## src/rtl/lcd_writer_pkg.sv

```systemverilog
// Shared types and constants for the 8080 LCD byte writer.
// Latency: n/a (declarations only).
// Backpressure: n/a.
// Contents: FSM state enum, default RAMWR command, timer width helper.
package lcd_writer_pkg;

   typedef enum logic [2:0] {
      ST_IDLE,
      ST_CS_SETUP,
      ST_CMD_LOW,
      ST_CMD_HIGH,
      ST_WAIT_DATA,
      ST_DATA_LOW,
      ST_DATA_HIGH,
      ST_CS_HOLD
   } wr_state_t;

   localparam logic [7:0] CMD_RAMWR_DEF    = 8'h2C;
   localparam int         WR_LOW_DEF       = 2;
   localparam int         WR_HIGH_DEF      = 2;
   localparam int         CS_SETUP_DEF     = 1;

   function automatic int max3(input int a, input int b, input int c);
      int m;
      m = (a > b) ? a : b;
      return (m > c) ? m : c;
   endfunction

   // Width that can hold the longest phase length of the strobe timer.
   function automatic int cnt_width(input int lo, input int hi, input int su);
      return $clog2(max3(lo, hi, su) + 1);
   endfunction

   localparam int CNT_W = cnt_width(WR_LOW_DEF, WR_HIGH_DEF, CS_SETUP_DEF);

endpackage

```

## src/rtl/lcd_strobe_timer.sv

```systemverilog
// Loadable down-counter timing each phase of the 8080 write FSM.
// Latency: load takes effect next cycle; done is combinational from the count.
// Backpressure: none; counts freely until zero, then holds.
// Ports: clk, reset_n, load, load_val (phase length - 1), done (count == 0).
module lcd_strobe_timer #(
   parameter int W = 2
) (
   input  logic         clk,
   input  logic         reset_n,
   input  logic         load,
   input  logic [W-1:0] load_val,
   output logic         done
);

   logic [W-1:0] cnt;

   always_ff @(posedge clk or negedge reset_n) begin
      if (!reset_n) begin
         cnt <= '0;
      end else if (load) begin
         cnt <= load_val;
      end else if (cnt != '0) begin
         cnt <= cnt - W'(1);
      end
   end

   assign done = (cnt == '0);

endmodule

```

## src/rtl/lcd_8080_byte_writer.sv

```systemverilog
// Avalon-ST byte sink -> 8080 parallel write burst (RAMWR command then data, one CS window).
// Latency: SOP accepted at T drives cs_n low at T+1, first wr_n low at T+1+CS_SETUP_CYCLES.
// Backpressure: in_ready only in IDLE, WAIT_DATA and the last DATA_HIGH cycle of a non-EOP byte.
// Ports: clk/reset_n; Avalon-ST sink in_*; LCD pins lcd_cs_n/dc/wr_n/rd_n/data; busy; proto_err pulse.
module lcd_8080_byte_writer
   import lcd_writer_pkg::*;
#(
   parameter int         WR_LOW_CYCLES   = WR_LOW_DEF,
   parameter int         WR_HIGH_CYCLES  = WR_HIGH_DEF,
   parameter int         CS_SETUP_CYCLES = CS_SETUP_DEF,
   parameter logic [7:0] CMD_RAMWR       = CMD_RAMWR_DEF
) (
   input  logic       clk,
   input  logic       reset_n,
   output logic       in_ready,
   input  logic       in_valid,
   input  logic [7:0] in_data,
   input  logic       in_startofpacket,
   input  logic       in_endofpacket,
   input  logic       in_empty,
   output logic       lcd_cs_n,
   output logic       lcd_dc,
   output logic       lcd_wr_n,
   output logic       lcd_rd_n,
   output logic [7:0] lcd_data,
   output logic       busy,
   output logic       proto_err
);

   localparam int          CW       = cnt_width(WR_LOW_CYCLES, WR_HIGH_CYCLES, CS_SETUP_CYCLES);
   localparam logic [CW-1:0] LD_LOW   = CW'(WR_LOW_CYCLES - 1);
   localparam logic [CW-1:0] LD_HIGH  = CW'(WR_HIGH_CYCLES - 1);
   localparam logic [CW-1:0] LD_SETUP = CW'(CS_SETUP_CYCLES - 1);

   wr_state_t     state_q, state_d;
   logic          tmr_done, tmr_load;
   logic [CW-1:0] tmr_val;
   logic          rdy, accept, err_d;
   logic [7:0]    byte_q, byte_d;
   logic          eop_q, empty_q;
   logic          cs_n_d, dc_d, wr_n_d;
   logic [7:0]    data_d;
   wr_state_t     beat_state;
   logic          beat_err;

   lcd_strobe_timer #(.W(CW)) u_timer (
      .clk      (clk),
      .reset_n  (reset_n),
      .load     (tmr_load),
      .load_val (tmr_val),
      .done     (tmr_done)
   );

   // Ready depends only on state and timer; gated so nothing is offered during reset.
   always_comb begin
      rdy = 1'b0;
      case (state_q)
         ST_IDLE, ST_WAIT_DATA: rdy = 1'b1;
         ST_DATA_HIGH:          rdy = tmr_done & ~eop_q;
         default:               rdy = 1'b0;
      endcase
   end

   assign in_ready = rdy & reset_n;
   assign accept   = in_valid & in_ready;
   assign byte_d   = accept ? in_data : byte_q;

   // Where a beat accepted inside an open burst leads: a fresh SOP restarts with a
   // new RAMWR under the same CS, an empty EOP closes without a write.
   always_comb begin
      beat_err   = 1'b0;
      beat_state = ST_DATA_LOW;
      if (in_startofpacket) begin
         beat_err   = 1'b1;
         beat_state = ST_CMD_LOW;
      end else if (in_endofpacket & in_empty) begin
         beat_state = ST_CS_HOLD;
      end
   end

   always_comb begin
      state_d = state_q;
      err_d   = 1'b0;
      case (state_q)
         ST_IDLE: begin
            if (accept) begin
               if (in_startofpacket) state_d = ST_CS_SETUP;
               else                  err_d   = 1'b1;
            end
         end
         ST_CS_SETUP:  if (tmr_done) state_d = ST_CMD_LOW;
         ST_CMD_LOW:   if (tmr_done) state_d = ST_CMD_HIGH;
         ST_CMD_HIGH:  if (tmr_done) state_d = (eop_q & empty_q) ? ST_CS_HOLD : ST_DATA_LOW;
         ST_DATA_LOW:  if (tmr_done) state_d = ST_DATA_HIGH;
         ST_DATA_HIGH: begin
            if (tmr_done) begin
               if (eop_q) begin
                  state_d = ST_CS_HOLD;
               end else if (accept) begin
                  state_d = beat_state;
                  err_d   = beat_err;
               end else begin
                  state_d = ST_WAIT_DATA;
               end
            end
         end
         ST_WAIT_DATA: begin
            if (accept) begin
               state_d = beat_state;
               err_d   = beat_err;
            end
         end
         ST_CS_HOLD:   state_d = ST_IDLE;
         default:      state_d = ST_IDLE;
      endcase
   end

   // Every transition reloads the timer with the length of the phase being entered.
   assign tmr_load = (state_d != state_q);

   always_comb begin
      tmr_val = '0;
      case (state_d)
         ST_CS_SETUP:               tmr_val = LD_SETUP;
         ST_CMD_LOW, ST_DATA_LOW:   tmr_val = LD_LOW;
         ST_CMD_HIGH, ST_DATA_HIGH: tmr_val = LD_HIGH;
         default:                   tmr_val = '0;
      endcase
   end

   // Pin values are decoded from the next state so the pins are plain registers
   // that change on the same edge as the state.
   always_comb begin
      cs_n_d = (state_d == ST_IDLE);
      wr_n_d = !((state_d == ST_CMD_LOW) || (state_d == ST_DATA_LOW));
      dc_d   = lcd_dc;
      data_d = lcd_data;
      case (state_d)
         ST_CS_SETUP, ST_CMD_LOW, ST_CMD_HIGH: begin
            dc_d   = 1'b0;
            data_d = CMD_RAMWR;
         end
         ST_DATA_LOW, ST_DATA_HIGH, ST_WAIT_DATA: begin
            dc_d   = 1'b1;
            data_d = byte_d;
         end
         ST_IDLE: begin
            dc_d   = 1'b1;
            data_d = 8'h00;
         end
         default: begin
            dc_d   = lcd_dc;
            data_d = lcd_data;
         end
      endcase
   end

   always_ff @(posedge clk or negedge reset_n) begin
      if (!reset_n) begin
         state_q   <= ST_IDLE;
         byte_q    <= 8'h00;
         eop_q     <= 1'b0;
         empty_q   <= 1'b0;
         lcd_cs_n  <= 1'b1;
         lcd_dc    <= 1'b1;
         lcd_wr_n  <= 1'b1;
         lcd_data  <= 8'h00;
         proto_err <= 1'b0;
      end else begin
         state_q   <= state_d;
         lcd_cs_n  <= cs_n_d;
         lcd_dc    <= dc_d;
         lcd_wr_n  <= wr_n_d;
         lcd_data  <= data_d;
         proto_err <= err_d;
         if (accept) begin
            byte_q  <= in_data;
            eop_q   <= in_endofpacket;
            empty_q <= in_empty;
         end
      end
   end

   assign lcd_rd_n = 1'b1;
   assign busy     = (state_q != ST_IDLE);

endmodule

```

## config.mk

```make
export PLATFORM = ihp-sg13g2
export DESIGN_NAME = lcd_8080_byte_writer
export DESIGN_NICKNAME = d
export VERILOG_FILES = /design/src/rtl/lcd_writer_pkg.sv /design/src/rtl/lcd_strobe_timer.sv /design/src/rtl/lcd_8080_byte_writer.sv
export SDC_FILE = /design/constraint.sdc
export NUM_CORES = 1
export LEC_CHECK = 0
export ABC_AREA = 1
export BUFFER_PORTS_ARGS = -buffer_cell sg13g2_buf_4
export CORE_MARGIN = 20
export CORE_UTILIZATION = 59
export CTS_CLUSTER_SIZE = 8
export DETAILED_ROUTE_END_ITERATION = 12
export GPL_ROUTABILITY_DRIVEN = 0
export GPL_TIMING_DRIVEN = 0
export PLACE_DENSITY = 0.88
export SKIP_CTS_REPAIR_TIMING = 1
export SYNTH_ARGS = -nofsm -noshare
export SYNTH_HDL_FRONTEND = slang
export SYNTH_SLANG_ARGS = --single-unit
```

## constraint.sdc

```tcl
create_clock -name clk -period 2.9 [get_ports clk]
set_input_delay 0.58 -clock clk [delete_from_list [all_inputs] [get_ports clk]]
set_output_delay 0.58 -clock clk [all_outputs]
set_load 0.03 [all_outputs]
```

==> results of run 1 <==
## through the flow
step | setup WS, ps | utilization | cells | power, uW | hold WS (ps)
after detailed placement | 816 | 0.752 | 189 | 1420 | 292
after floorplan | 1470 | - | 155 | 1210 | 298
after CTS | 1020 | 0.765 | 195 | 1520 | 315
final | 1000 | 0.765 | 195 | 1510 | 316
after global routing | 856 | 0.765 | 195 | 1610 | 341
after global placement | 1050 | 0.739 | 182 | 1370 | 286
## worst paths after layout
kind                                   from          end  slack (ps)  cells after the start
worst max register to register   state_q[1]  lcd_data[3]        1190                     14
worst min register to register  lcd_data[0]  lcd_data[0]         320                      2
worst min-delay path            lcd_data[0]  lcd_data[0]         320                      2
worst max-delay path                reset_n  lcd_data[3]        1000                     12
max in group asynchronous           reset_n    byte_q[1]        1820                      3
min in group asynchronous           reset_n    byte_q[3]         760                      2
## critical path, cell delays in order
cell     delay, ps
buf_4           70
buf_1          190
nand2_1        140
inv_1          140
nand3_1        140
a21oi_1        130
nand2_2        140
inv_2           80
nor2_2          50
buf_1          140
nand2_1         80
nand3_1         80
## power by group through the flow
stage                     logic (uW)  clock network (uW)  registers [uW]
after floorplan                  401                   0             807
after global placement           584                   0             784
after detailed placement         627                   0             791
after CTS                        631                 112             780
after global routing             699                 123             789
final                            626                 111             779
## placed cells by master, fill, tap and decap left out, drive strengths merged
cell,instances
and3,1
inv,19
nor2,14
nor4,1
dfrbpq,27
a21o,1
and2,1
nand4,5
a21oi,8
nor2b,1
buf,42
tiehi,1
o21ai,4
mux2,9
nand2,45
nand3,12
nor3,4
## flip-flops by register name, summed over array words and instances (netlist names), 2 cells and up
| name | flops |
|---|---|
| u_timer.cnt | 2 |
| state_q | 3 |
| lcd_data | 8 |
| byte_q | 8 |
## per-layer routing
layer	part of all wire	GRT usage	wire (um)
Metal5	0	0	0
Metal4	0.033	0	151
Metal3	0.40	0.0897	1820
Metal2	0.56	0.177	2560
## logic make-up (layout without fill, tap and decap cells)
group                  Yosys count  in the layout
AO/OA/AOI/OAI                   13             13
buffers and inverters           21             61
flip-flops                      27             27
multiplexers                     9              9
other                            1              1
AND/OR/NAND/NOR                 84             84
## layout make-up
type | instances | area share
plain buffers | 3 | 0.0134
clock buffers | 5 | 0.0152
clock inverters | 1 | 0.00183
inverters | 18 | 0.0348
multi-input cells | 106 | 0.339
flip-flops and latches | 27 | 0.445
tie cells | 1 | 0.00244
repair buffers | 34 | 0.149
==> qor.csv, run 1 <==
metric;value;unit
Tapcell Cnt;0;
max-fanout violation count;0;
GR Overflow Total;0;
switch share;0.333;
Die H;105;um
Comb pwr share;0.413;
insertion delay to the later sink of the worst-skew pair;200;ps
DRC Markers;0;
number of global-route vias before repair;1160;
Cell Area, Placed;2920;um^2
Seq cells post-synth;27;
Initial Util;0.638;
f_max;526;MHz
largest family of logic cells by synthesized area;simple AND/OR/NAND/NOR gates;
TritonCTS Sinks;27;
Pre-antenna DRT Iters;4;
Final period util;0.655;
Startpoint Class;primary input;
crit end category;flop;
Seq/Total Area, Yosys;0.533;
critical path class;primary input to flop;
post-synth net total;169;
crit-path max FO;8;
H-tree depth;2;
pin count of the biggest net entering global routing;9;
Sw Pwr;505;uW
fin area;2980;um^2
share of cells above drive strength 1;0.262;
status;completed;
Final setup viols;0;
Fin. Hold Viols;0;
relative slew slack;0.891;
most common cell in the netlist;nand2_1;
post-synth top area cell;dfrbpq_1;
multiplexer share of the synthesized area;0.0658;
fillcell total;174;
Mapped Cells;155;
die width;105;um
simple logic cell fraction of the synthesized area;0.292;
LEAKAGE;0.0769;uW
sequential power share;0.514;
Site Rows;16;
gr usage total;0.0636;
worst endpoint required time;2970;ps
RSZ-0062 raised after global routing;false;
post-synthesis compound-gate area fraction;0.0490;
Worst-path clk slew;70;ps
Top FF cell, synth;dfrbpq_1;
sequential cell area;1320;um^2
synthesized cell area;2480;um^2
num ports;29;
DR WL/cell;23.2;um
Yosys top cell area share;0.533;
initial antenna violation count;0;
Tmin final;1900;ps
Avg Cell Area, Syn;16.0;um^2
Synth area leaders;dfrbpq_1 (53%), nand2_1 (11%), mux2_1 (6.6%), nand3_1 (4.4%), inv_1 (3.3%);
Synth cell types;23;
Antenna Cells;0;
Pins Over Slew Limit;0;
Clock Skew;17.7;ps
VDD IR-drop max;4.11;mV
via density per instance;5.80;
data arrival time of the worst path;1970;ps
full die area;11000;um^2
first-pass GRT wire length;7550;um
CTS root buf;buf_2;
Worst-Margin Slew;272;ps
Layout area overhead;19.9;%
Detail Route Antenna Nets;0;
internal cell power;1010;uW
nets;210;
total CTS buffers;5;
Synth top cells by count;nand2_1 (38), dfrbpq_1 (27), inv_1 (15);
multi-input logic area;1010;um^2
Max-Cap Viols;0;
CORE AREA;3890;um^2
CTS tree;built;
HP Class;flop to flop;
post-synthesis xor/xnor area fraction;0;
Clk network pwr share;0.073;
drt first-iter violations;88;
hpwl dp;3750;um
Synth warnings;1;
routed vias;1131;
Port-buffer cells;27;
Power Dens Cells;509;nW/um^2
Final Routed Wirelength;4530;um
Max Root-Sink Buffers;2;
setup_tns;0;ps
Note: power is estimated with default switching activity, not from simulation.
==> run 2: changes to the inputs <==
--- a/config.mk
+++ b/config.mk
@@ -5,15 +5,15 @@
 export SDC_FILE = /design/constraint.sdc
 export NUM_CORES = 1
 export LEC_CHECK = 0
-export ABC_AREA = 1
+export ABC_AREA = 0
 export BUFFER_PORTS_ARGS = -buffer_cell sg13g2_buf_4
 export CORE_MARGIN = 20
-export CORE_UTILIZATION = 59
+export CORE_UTILIZATION = 49
 export CTS_CLUSTER_SIZE = 8
 export DETAILED_ROUTE_END_ITERATION = 12
 export GPL_ROUTABILITY_DRIVEN = 0
 export GPL_TIMING_DRIVEN = 0
-export PLACE_DENSITY = 0.88
+export PLACE_DENSITY = 0.78
 export SKIP_CTS_REPAIR_TIMING = 1
 export SYNTH_ARGS = -nofsm -noshare
 export SYNTH_HDL_FRONTEND = slang
==> constraint.sdc (replaced) <==
create_clock -name clk -period 1.6 [get_ports clk]
set_input_delay 0.32 -clock clk [delete_from_list [all_inputs] [get_ports clk]]
set_output_delay 0.32 -clock clk [all_outputs]
set_load 0.03 [all_outputs]
==> qor.csv, run 2 <==
metric;value;unit
fin area;3070;um^2
Mapped Cells;141;
first-pass GRT wire length;7420;um
Final Routed Wirelength;4590;um
GRT busiest layer;Metal2;
GR Overflow Total;0;
Avg Cell Area, Syn;17.8;um^2
sequential power share;0.480;
Top FF cell, synth;dfrbpq_1;
GR Util Metal3;0.0806;
die width;112;um
Startpoint Class;primary input;
num ports;29;
Worst R2R End;lcd_data[0];
most used cells in the layout excluding fill and tap cells;buf_4 (33), dfrbpq_1 (27), nor2_1 (13);
Clock Skew;5.38;ps
DR WL/cell;24.8;um
Final period util;0.952;
routing usage on Metal4;0;
Seq/Total Area, Yosys;0.526;
Die H;112;um
Tapcell Cnt;0;
max-fanout violation count;0;
critical path class;primary input to flop;
f_max;656;MHz
relative slew slack;0.900;
CP startpoint;reset_n;
Synth warnings;1;
Pins Over Slew Limit;0;
Final setup viols;0;
Synth area leaders;dfrbpq_1 (53%), mux2_1 (7.9%), o21ai_1 (4.0%), nor2_1 (3.7%), a21oi_1 (3.2%);
Reg-to-Reg Start;state_q[2];
Tmin final;1520;ps
Detail Route Antenna Nets;0;
CP endpoint;lcd_data[0];
fillcell total;250;
Worst-path clk slew;40;ps
CTS tree;built;
Site Rows;18;
hold slack;317;ps
Bufs and invs on worst path;5;
Initial Util;0.521;
status;completed;
Synth cell types;34;
DRC Markers;0;
most common cell after layout, fill and taps aside;buf_4;
initial antenna violation count;0;
crit-path max FO;8;
most common cell in the netlist;dfrbpq_1;
GR Util Metal2;0.147;
drt first-iter violations;72;
CORE AREA;4830;um^2
post-synth net total;155;
internal cell power;2060;uW
insertion delay to the later sink of the worst-skew pair;200;ps
crit-path cells;buf_4 -> buf_2 -> nand3b_1 -> buf_1 -> or3_2 -> a22oi_1 -> buf_2 -> buf_1 -> nor2b_1 -> nor3_1;
Comb pwr share;0.434;
Seq cells post-synth;27;
R2R Setup Slk;120;ps
CP max stage delay;200;ps
Synth top cells by count;dfrbpq_1 (27), nor2_1 (13), mux2_1 (11), o21ai_1 (11);
Antenna Cells;0;
Port-buffer cells;27;
total stage count of the critical path;10;
HP Class;primary input to flop;
Core Util, Final;0.636;
hpwl dp;3600;um
LEAKAGE;0.129;uW
routed vias;1141;
Layout area overhead;22.1;%
setup_tns;0;ps
Slowest-stage cell, CP;nand3b_1;
Worst-Margin Slew;250;ps
post-synth top area cell;dfrbpq_1;
switch share;0.314;
share of cells above drive strength 1;0.281;
gr usage total;0.0546;
Register-to-Register Path Depth;10;
Cell Area, Placed;2970;um^2
data arrival time of the worst path;1610;ps
Yosys top cell area share;0.526;
Clk network pwr share;0.085;
Pre-antenna DRT Iters;4;
critical path's top delay family;buffers and inverters;
sequential cell area;1320;um^2
Max-Cap Viols;0;
Power Dens Cells;980;nW/um^2
H-tree depth;2;
via density per instance;6.17;
number of global-route vias before repair;1157;
pin count of the biggest net entering global routing;9;
VDD IR-drop max;9.96;mV
full die area;12500;um^2
Largest regs;byte_q: 8 flops, lcd_data: 8 flops, state_q: 3 flops;
total CTS buffers;5;
worst endpoint required time;1680;ps
TritonCTS Sinks;27;
Sw Pwr;947;uW
multi-input logic area;1020;um^2
Max Root-Sink Buffers;2;
CTS root buf;buf_4;
crit end category;flop;
Tot Pwr;3010;uW
synthesized cell area;2520;um^2
nets;200;
Fin. Hold Viols;0;
run 2: how the worst min path moves through the flow:
stage                startpoint          end  slack (ps)  depth (start not counted)
floorplan               empty_q      empty_q         300                          1
global placement    lcd_data[1]  lcd_data[1]         300                          2
detailed placement  lcd_data[1]  lcd_data[1]         300                          2
CTS                    in_empty      empty_q         310                          2
global route           in_empty      empty_q         310                          2
finish                 in_empty      empty_q         320                          2
run 2: layout make-up:
cell class	count	area share
flip-flops and latches	27	0.430
multi-input cells	95	0.331
repair buffers	38	0.156
plain buffers	6	0.0283
inverters	12	0.0266
clock buffers	5	0.0236
tie cells	1	0.00236
clock inverters	1	0.00177
run 2: worst reg2reg max path, stage delays in order (launching register included):
cell	delay, ps
dfrbpq_1	210
buf_4	110
buf_2	110
nor2b_1	120
a22oi_1	100
or3_2	190
a22oi_1	100
buf_2	110
buf_1	150
nor2b_1	140
nor3_1	50
run 2: power by group through the flow:
stage	Combinational, uW	Sequential, uW	Clock (uW)
floorplan	842	1500	0
global placement	1230	1450	0
detailed placement	1290	1460	0
CTS	1300	1450	258
global route	1440	1460	286
finish	1310	1450	257
run 2: through the flow:
stage	setup WS [ps]	std cells
floorplan	389	141
finish	76.4	185
detailed placement	-387	176
global route	-16.9	185
global placement	-1.33	168
CTS	-187	182
run 2: per-layer routing:
layer,up-vias,part of all wire,wire length [um]
Metal4,0,0.027,125
Metal5,-,0,0
Metal1,594,-,-
Metal3,26,0.41,1890
Metal2,521,0.56,2570
run 2: kinds of logic (layout without fill, tap and decap cells):
kind of cell | after synthesis | in the layout | share of synthesized area
buffers and inverters | 18 | 62 | 0.0671
and+or+nand+nor | 53 | 53 | 0.196
xor gates and xnor gates | 1 | 1 | 0.00577
muxes | 11 | 11 | 0.0793
AOI/OAI and AO/OA | 30 | 30 | 0.123
DFF | 27 | 27 | 0.526
other | 1 | 1 | 0.00288
==> run 3: changes to the inputs <==
--- a/config.mk
+++ b/config.mk
@@ -13,8 +13,9 @@
 export DETAILED_ROUTE_END_ITERATION = 12
 export GPL_ROUTABILITY_DRIVEN = 0
 export GPL_TIMING_DRIVEN = 0
-export PLACE_DENSITY = 0.78
+export PLACE_DENSITY_LB_ADDON = 0.05
 export SKIP_CTS_REPAIR_TIMING = 1
+export SLEW_MARGIN = 20
 export SYNTH_ARGS = -nofsm -noshare
 export SYNTH_HDL_FRONTEND = slang
 export SYNTH_SLANG_ARGS = --single-unit
==> qor.csv, run 3 (same netlist as run 2, synthesis figures left out) <==
metric;value;unit
status;completed;
Pins Over Slew Limit;0;
crit end category;flop;
CTS tree;built;
Final Routed Wirelength;4510;um
Detail Route Antenna Nets;0;
GR Util Metal2;0.147;
Port-buffer cells;27;
drt first-iter violations;55;
Tmin final;1460;ps
number of global-route vias before repair;1205;
Worst-path clk slew;50;ps
Fin. Hold Viols;0;
total CTS buffers;5;
hpwl dp;3490;um
Antenna Cells;0;
routed vias;1146;
RSZ-0062 raised after global routing;false;
f_max;685;MHz
routing usage on Metal4;0;
crit-path max FO;8;
GRT busiest layer;Metal2;
hold slack;309;ps
die width;112;um
num ports;29;
Final period util;0.913;
critical path class;flop to flop;
worst endpoint required time;1680;ps
CTS root buf;buf_4;
Pre-antenna DRT Iters;4;
pin count of the biggest net entering global routing;9;
first-pass GRT wire length;7410;um
Worst-Margin Slew;259;ps
Power Dens Cells;975;nW/um^2
Max Root-Sink Buffers;2;
gr usage total;0.0548;
DR WL/cell;24.3;um
HP Class;flop to flop;
Max-Cap Viols;0;
via density per instance;6.16;
fillcell total;263;
most common cell after layout, fill and taps aside;buf_4;
GR Overflow Total;0;
Tapcell Cnt;0;
LEAKAGE;0.126;uW
CORE AREA;4830;um^2
insertion delay to the later sink of the worst-skew pair;200;ps
Site Rows;18;
Initial Util;0.521;
VDD IR-drop max;5.84;mV
nets;201;
max-fanout violation count;0;
Largest regs;byte_q: 8 flops, lcd_data: 8 flops, state_q: 3 flops;
CP startpoint;state_q[2];
data arrival time of the worst path;1540;ps
initial antenna violation count;0;
TritonCTS Sinks;27;
Startpoint Class;flop;
H-tree depth;2;
GR Util Metal3;0.0812;
full die area;12500;um^2
Core Util, Final;0.637;
Final setup viols;0;
hold_sp;lcd_data[6];
Layout area overhead;22.4;%
Reg-to-Reg Start;state_q[2];
Die H;112;um
share of cells above drive strength 1;0.274;
most used cells in the layout excluding fill and tap cells;buf_4 (33), dfrbpq_1 (27), nor2_1 (13);
relative slew slack;0.897;
Clock Skew;3.36;ps
DRC Markers;0;
run 3: cell count changes in the layout (fill, tap and decap cells not counted), sizes merged:
cell | before | now
buf | 49 | 50
run 3: critical path, stage by stage, from the launching register on:
cell	delay (ps)
dfrbpq_1	210
buf_4	110
buf_1	140
nor2b_1	130
a22oi_1	90
or3_2	190
a22oi_1	90
buf_2	100
buf_2	120
nor2b_1	120
nor3_1	40
run 3: report_power, final:
part	switching, uW	internal, uW
Combinational	699	606
Clock	136	117
Sequential	104	1340
run 3: metal layers:
metal	wire, um	part of all wire
Metal2	2500	0.55
Metal3	1890	0.42
Metal4	125	0.028
Metal5	0	0
run 3: final timing paths:
path,end,slack [ps],cells past startpoint
worst max-delay path,lcd_data[7],140,10
worst max register to register,lcd_data[7],140,10
max in group asynchronous,lcd_data[1],750,3
min in group asynchronous,state_q[0],450,2
worst min register to register,lcd_data[6],310,2
worst min-delay path,lcd_data[6],310,2
run 3: per-stage QoR:
stage	setup TNS [ps]	instances	setup WS (ps)	area, um^2	power, uW
2_1_floorplan	0	141	389	2520	2350
3_3_place_gp	-309	168	-58.1	2910	2690
3_5_place_dp	-3250	176	-323	2970	2740
4_1_cts	-447	182	-133	3040	3000
5_1_grt	0	186	14.7	3080	3180
6_report	0	186	139	3080	3000
run 3: final cells by class:
class / instances / area, um^2 / share of cell area
multi-input cells: 95 / 1020 / 0.331
plain buffers: 6 / 87.1 / 0.0283
clock inverters: 1 / 5.44 / 0.00177
inverters: 12 / 81.6 / 0.0265
clock buffers: 5 / 72.6 / 0.0236
repair buffers: 39 / 484 / 0.157
flip-flops and latches: 27 / 1320 / 0.430
tie cells: 1 / 7.26 / 0.00236
